===== src/rtl/reg_file.sv =====
// General-purpose register file for the decode stage: two combinational read
// ports, one synchronous write port, register 0 hard-wired to zero.
module reg_file #(
  parameter int DATA_W = 32,
  parameter int ADDR_W = 5
) (
  input  logic              clk,
  input  logic              rst_n,
  input  logic [ADDR_W-1:0] rs,
  input  logic [ADDR_W-1:0] rt,
  input  logic [ADDR_W-1:0] rd,
  input  logic [DATA_W-1:0] writedata,
  input  logic              regwrite,
  output logic [DATA_W-1:0] A,
  output logic [DATA_W-1:0] B
);

  localparam int NREG = 1 << ADDR_W;

  logic [DATA_W-1:0] regs_q [NREG];
  logic [DATA_W-1:0] regs_d [NREG];
  logic              wr_en;

  // An X or low regwrite never qualifies a write, so undriven inputs cannot
  // corrupt storage.
  assign wr_en = regwrite && (rd != '0);

  always_comb begin
    regs_d = regs_q;
    if (wr_en) regs_d[rd] = writedata;
  end

  always_ff @(posedge clk or negedge rst_n) begin
    if (!rst_n) begin
      for (int i = 0; i < NREG; i++) regs_q[i] <= '0;
    end else begin
      regs_q <= regs_d;
    end
  end

  // No write bypass: same-cycle writes become visible only after the edge.
  assign A = (rs == '0) ? '0 : regs_q[rs];
  assign B = (rt == '0) ? '0 : regs_q[rt];

endmodule


===== config.mk =====
export PLATFORM = asap7
export DESIGN_NAME = reg_file
export DESIGN_NICKNAME = d
export VERILOG_FILES = /design/src/rtl/reg_file.sv
export SDC_FILE = /design/constraint.sdc
export NUM_CORES = 2
export LEC_CHECK = 0
export BUFFER_PORTS_ARGS = -buffer_cell BUFx4_ASAP7_75t_R
export CAP_MARGIN = 20
export CORE_MARGIN = 1.2
export CORE_UTILIZATION = 69
export CORNER = BC
export CTS_CLUSTER_DIAMETER = 5
export DETAILED_ROUTE_END_ITERATION = 10
export GPL_TIMING_DRIVEN = 0
export HOLD_SLACK_MARGIN = 10.0
export PLACE_DENSITY = 0.91
export RECOVER_POWER = 100
export SLEW_MARGIN = 20
export SYNTH_ARGS = -nofsm -noshare
export SYNTH_HDL_FRONTEND = slang
export SYNTH_SLANG_ARGS = --single-unit

===== constraint.sdc =====
# times in ps, capacitances in fF
create_clock -name clk -period 280 [get_ports clk]
set_input_delay 14 -clock clk [delete_from_list [all_inputs] [get_ports clk]]
set_output_delay 14 -clock clk [all_outputs]
set_load 2 [all_outputs]

==> metrics.md <==
| Metric | Value |
|---|---|
| Status | finished with violations |
| Failing checks | max-slew violations, negative setup slack |
| Reg clk slew, reported paths | 10 ps |
| Die footprint | 0.00152 mm² |
| Pre-CTS setup slack | -9.11 ps |
| Leak | 581 nW |
| Sinks on Clock Net | 992 |
| Share of layout cells above drive strength 1 | 31.9% |
| # nets final | 8702 |
| Die Y | 38.9 µm |
| Internal power | 15.9 mW |
| Largest area contributor in the netlist | DFFASRHQNx1 |
| Synth unique cells | 34 |
| CTS Buf Count | 141 |
| FF+latch count, synth | 992 |
| Comb pwr share | 30.0% |
| FF/Latch Area | 376 µm² |
| Crit. End Element | async pin |
| # H-tree levels | 4 |
| Switch share | 34.1% |
| Most frequent cells after synthesis | AO21x1 (1182), DFFASRHQNx1 (992), NOR2x1 (849) |
| Core footprint | 0.00132 mm² |
| Largest net degree at the start of global routing | 131 |
| DR DRC count | 0 |
| Starting Density | 69.9% |
| Period utilisation layout | 128% |
| Vias in the first global route | 77000 |
| R2r setup slk | 153 ps |
| Die width | 38.9 µm |
| First-pass GRT wire length | 57.8 mm |
| Overflow after GRT | 0 |
| Post-DP HPWL | 30.4 mm |
| Final TNS setup | -14276 ps |
| IR drop worst, VDD | 12.2 mV |
| Vias/cell | 10.6 |
| CP Class | input pin to async pin |
| Synthesized cell area | 921 µm² |
| Clock Tree Buf Depth | 3 |
| Psw | 8.21 mW |
| Final setup fails | 348 |
| CP max stage delay | 55 ps |
| Cells on worst reg2reg path | 5 |
| Root Buffer | BUFx8 |
| Avg Cell Area, Syn | 0.133 µm² |
| Inserted Diodes | 0 |
| Area of the multi-input gates | 464 µm² |
| Clock Skews | 0 ps |
| Sequential share of the synthesized area | 40.8% |
| Data required, critical path | 395 ps |
| Largest Register | regs_q |
| RR Startpoint | regs_q[411] |
| Final Max Slew Viols | 20 |
| Top cells by area, synth | DFFASRHQNx1 (41%), AO21x1 (11%), OA211x2 (8.2%) |
| Worst Slack Setup Final | -77.3 ps |
| Slew margin rel. | -5.38% |
| Synthesized instance count | 6913 |
| Count leader, synth | AO21x1 |
| Nature of the critical path startpoint | input pin |
| IO Port Bufs | 105 |
| Max reg flops | 992 |
| Fillers | 4850 |
| WP buf/inv | 11 |
| 1st-iter DRT viols | 5442 |
| Biggest registers after layout | regs_q (992) |
| Worst skew pair latency | 97 ps |
| DRT antenna net count | 0 |
| Vias | 96200 |
| Max frequency | 2800 MHz |
| I/O Pins | 114 |
| Worst EP arrival | 472 ps |
| Cells along the critical path | BUFx2 > BUFx2 > BUFx2 > BUFx12 > BUFx2 > BUFx2 > BUFx2 > BUFx16f > BUFx2 > BUFx24 > BUFx24 |
| Final worst path period need | 357 ps |
| Worst-margin pin slew | 337 ps |
| Clock power share | 37.0% |
| Pwr Density | 21900 mW/mm² |
| WL final | 45.3 mm |
| Critical path's top delay family | buffers and inverters |
| Ys flop type | DFFASRHQNx1 |
| Routability-driven placement congestion ratio | 0.827 |
| Worst path slowest cell | BUFx24 |
| P&R area growth vs syn | 19.2% |
| TritonCTS clock tree | done |
| Worst Path Max Fanout | 122 |
| 1st-pass router iterations | 7 |
| Max-cap violation count | 0 |
| Flop pwr share | 33.0% |
| Hold Fails Final Rpt | 0 |
| R2R Path End | regs_q[411] |
| Asr flop ratio synth | 100% |
| Routed length per instance | 4.97 µm |
| Worst Hold Class | input pin to async pin |
| Worst path most repeated cell | BUFx2 |
| GRT Total Usage | 33.5% |
| RSZ-0062 raised after global routing | yes |
| Synth warn | 1 |
| Post-synth top area share | 40.8% |
| Num rows | 134 |
power by group through the flow:
stage | Combinational (mW) | Clock, mW | Sequential (mW)
after floorplan | 4.86 | 0 | 7.73
after global placement | 5.85 | 0 | 8.19
after detailed placement | 5.98 | 0 | 8.00
after CTS | 6.65 | 8.70 | 7.86
after global routing | 7.18 | 8.93 | 7.95
final | 7.22 | 8.90 | 7.95
cells in the final DEF, fill, tap and decap left out, types with 22 or more instances in the layout:
| master | synthesis | final |
|---|---|---|
| AO21x1 | 1182 | 1178 |
| DFFASRHQNx1 | 992 | 992 |
| TIEHIx1 | 1 | 992 |
| NOR2x1 | 849 | 849 |
| BUFx2 | 513 | 824 |
| NAND2x1 | 755 | 755 |
| OA211x2 | 646 | 646 |
| INVx1 | 482 | 479 |
| BUFx3 | 129 | 336 |
| AND3x1 | 228 | 228 |
| AND2x2 | 221 | 221 |
| OA21x2 | 208 | 208 |
| OR3x1 | 175 | 174 |
| BUFx16f | 0 | 153 |
| AO221x1 | 134 | 132 |
| BUFx6f | 27 | 85 |
| AOI221x1 | 53 | 53 |
| OR4x1 | 42 | 42 |
| AOI21x1 | 40 | 40 |
| BUFx4 | 0 | 40 |
| OAI21x1 | 30 | 30 |
| AO31x2 | 29 | 29 |
| OA31x2 | 28 | 28 |
| BUFx4f | 46 | 26 |
| OA221x2 | 22 | 22 |
| OR2x2 | 22 | 22 |
worst max-delay path by stage:
stage / slack [ps] / cells after the start / startpoint / to
after floorplan: 102 / 8 / rt[0] / B[3]
after global placement: -495 / 1 / rst_n / regs_q[424]
after detailed placement: -9 / 9 / rs[1] / A[24]
after CTS: -31 / 6 / regs_q[407] / B[23]
after global routing: -30 / 7 / regs_q[407] / A[23]
final: -77 / 11 / rst_n / regs_q[326]
routing by layer:
layer  routed length (µm)  part of all wire (%)  vias to the layer above  GRT usage [%]
M7                    412                  0.91                        -          0.479
M6                   2020                   4.5                      269           2.29
M5                   5960                    13                     1687           24.6
M4                  12100                    27                     5708           31.6
M3                  17100                    38                    17500           55.5
M2                   7720                    17                    44800           57.1
M1                      -                     -                    26200              -
layout make-up:
class                           count  share of cell area [%]
Timing Repair Buffer              605                    5.28
Sequential cell                   992                    34.2
Tie cell                          992                    3.95
Buffer                            723                    5.30
Tap cell                          336                   0.892
Multi-Input combinational cell   4711                    42.3
Clock buffer                      187                    4.98
Inverter                          486                    1.95
Clock inverter                     72                    1.15
repair_timing:
| item | 4_1_cts | 5_1_grt |
|---|---|---|
| hold buffers | 225 | 10 |
| endpoints found under the setup margin | 64 | 211 |
| resized for setup | 133 | 3 |
| endpoints found under the hold margin | 1429 | 76 |
| pin swaps | 198 | 97 |
| setup buffers | 190 | 60 |
kinds of logic after synthesis:
logic type	after synthesis	synth area share, %
DFF	992	40.8
other	1	0.00475
AOI/OAI and AO/OA	2406	28.4
and+or+nand+nor	2305	22.0
buffers and inverters	1209	8.83
worst register-to-register path: stages (launching register included):
cell,delay [ps]
DFFASRHQNx1,49
BUFx3,21
BUFx3,13
BUFx3,12
NOR2x1,7
AO21x1,13
through the flow:
step	hold WS [ps]	util, %	total power [mW]	cells	cell area [µm²]
2_1_floorplan	-2.90	-	12.6	7904	965
3_3_place_gp	44.8	74.7	14.0	8345	985
3_5_place_dp	21.8	75.0	14.0	8353	989
4_1_cts	10.2	82.8	23.2	9027	1090
5_1_grt	10.6	83.3	24.1	9104	1100
6_report	11.6	83.3	24.1	9104	1100
Power figures use the tool's default switching activity.
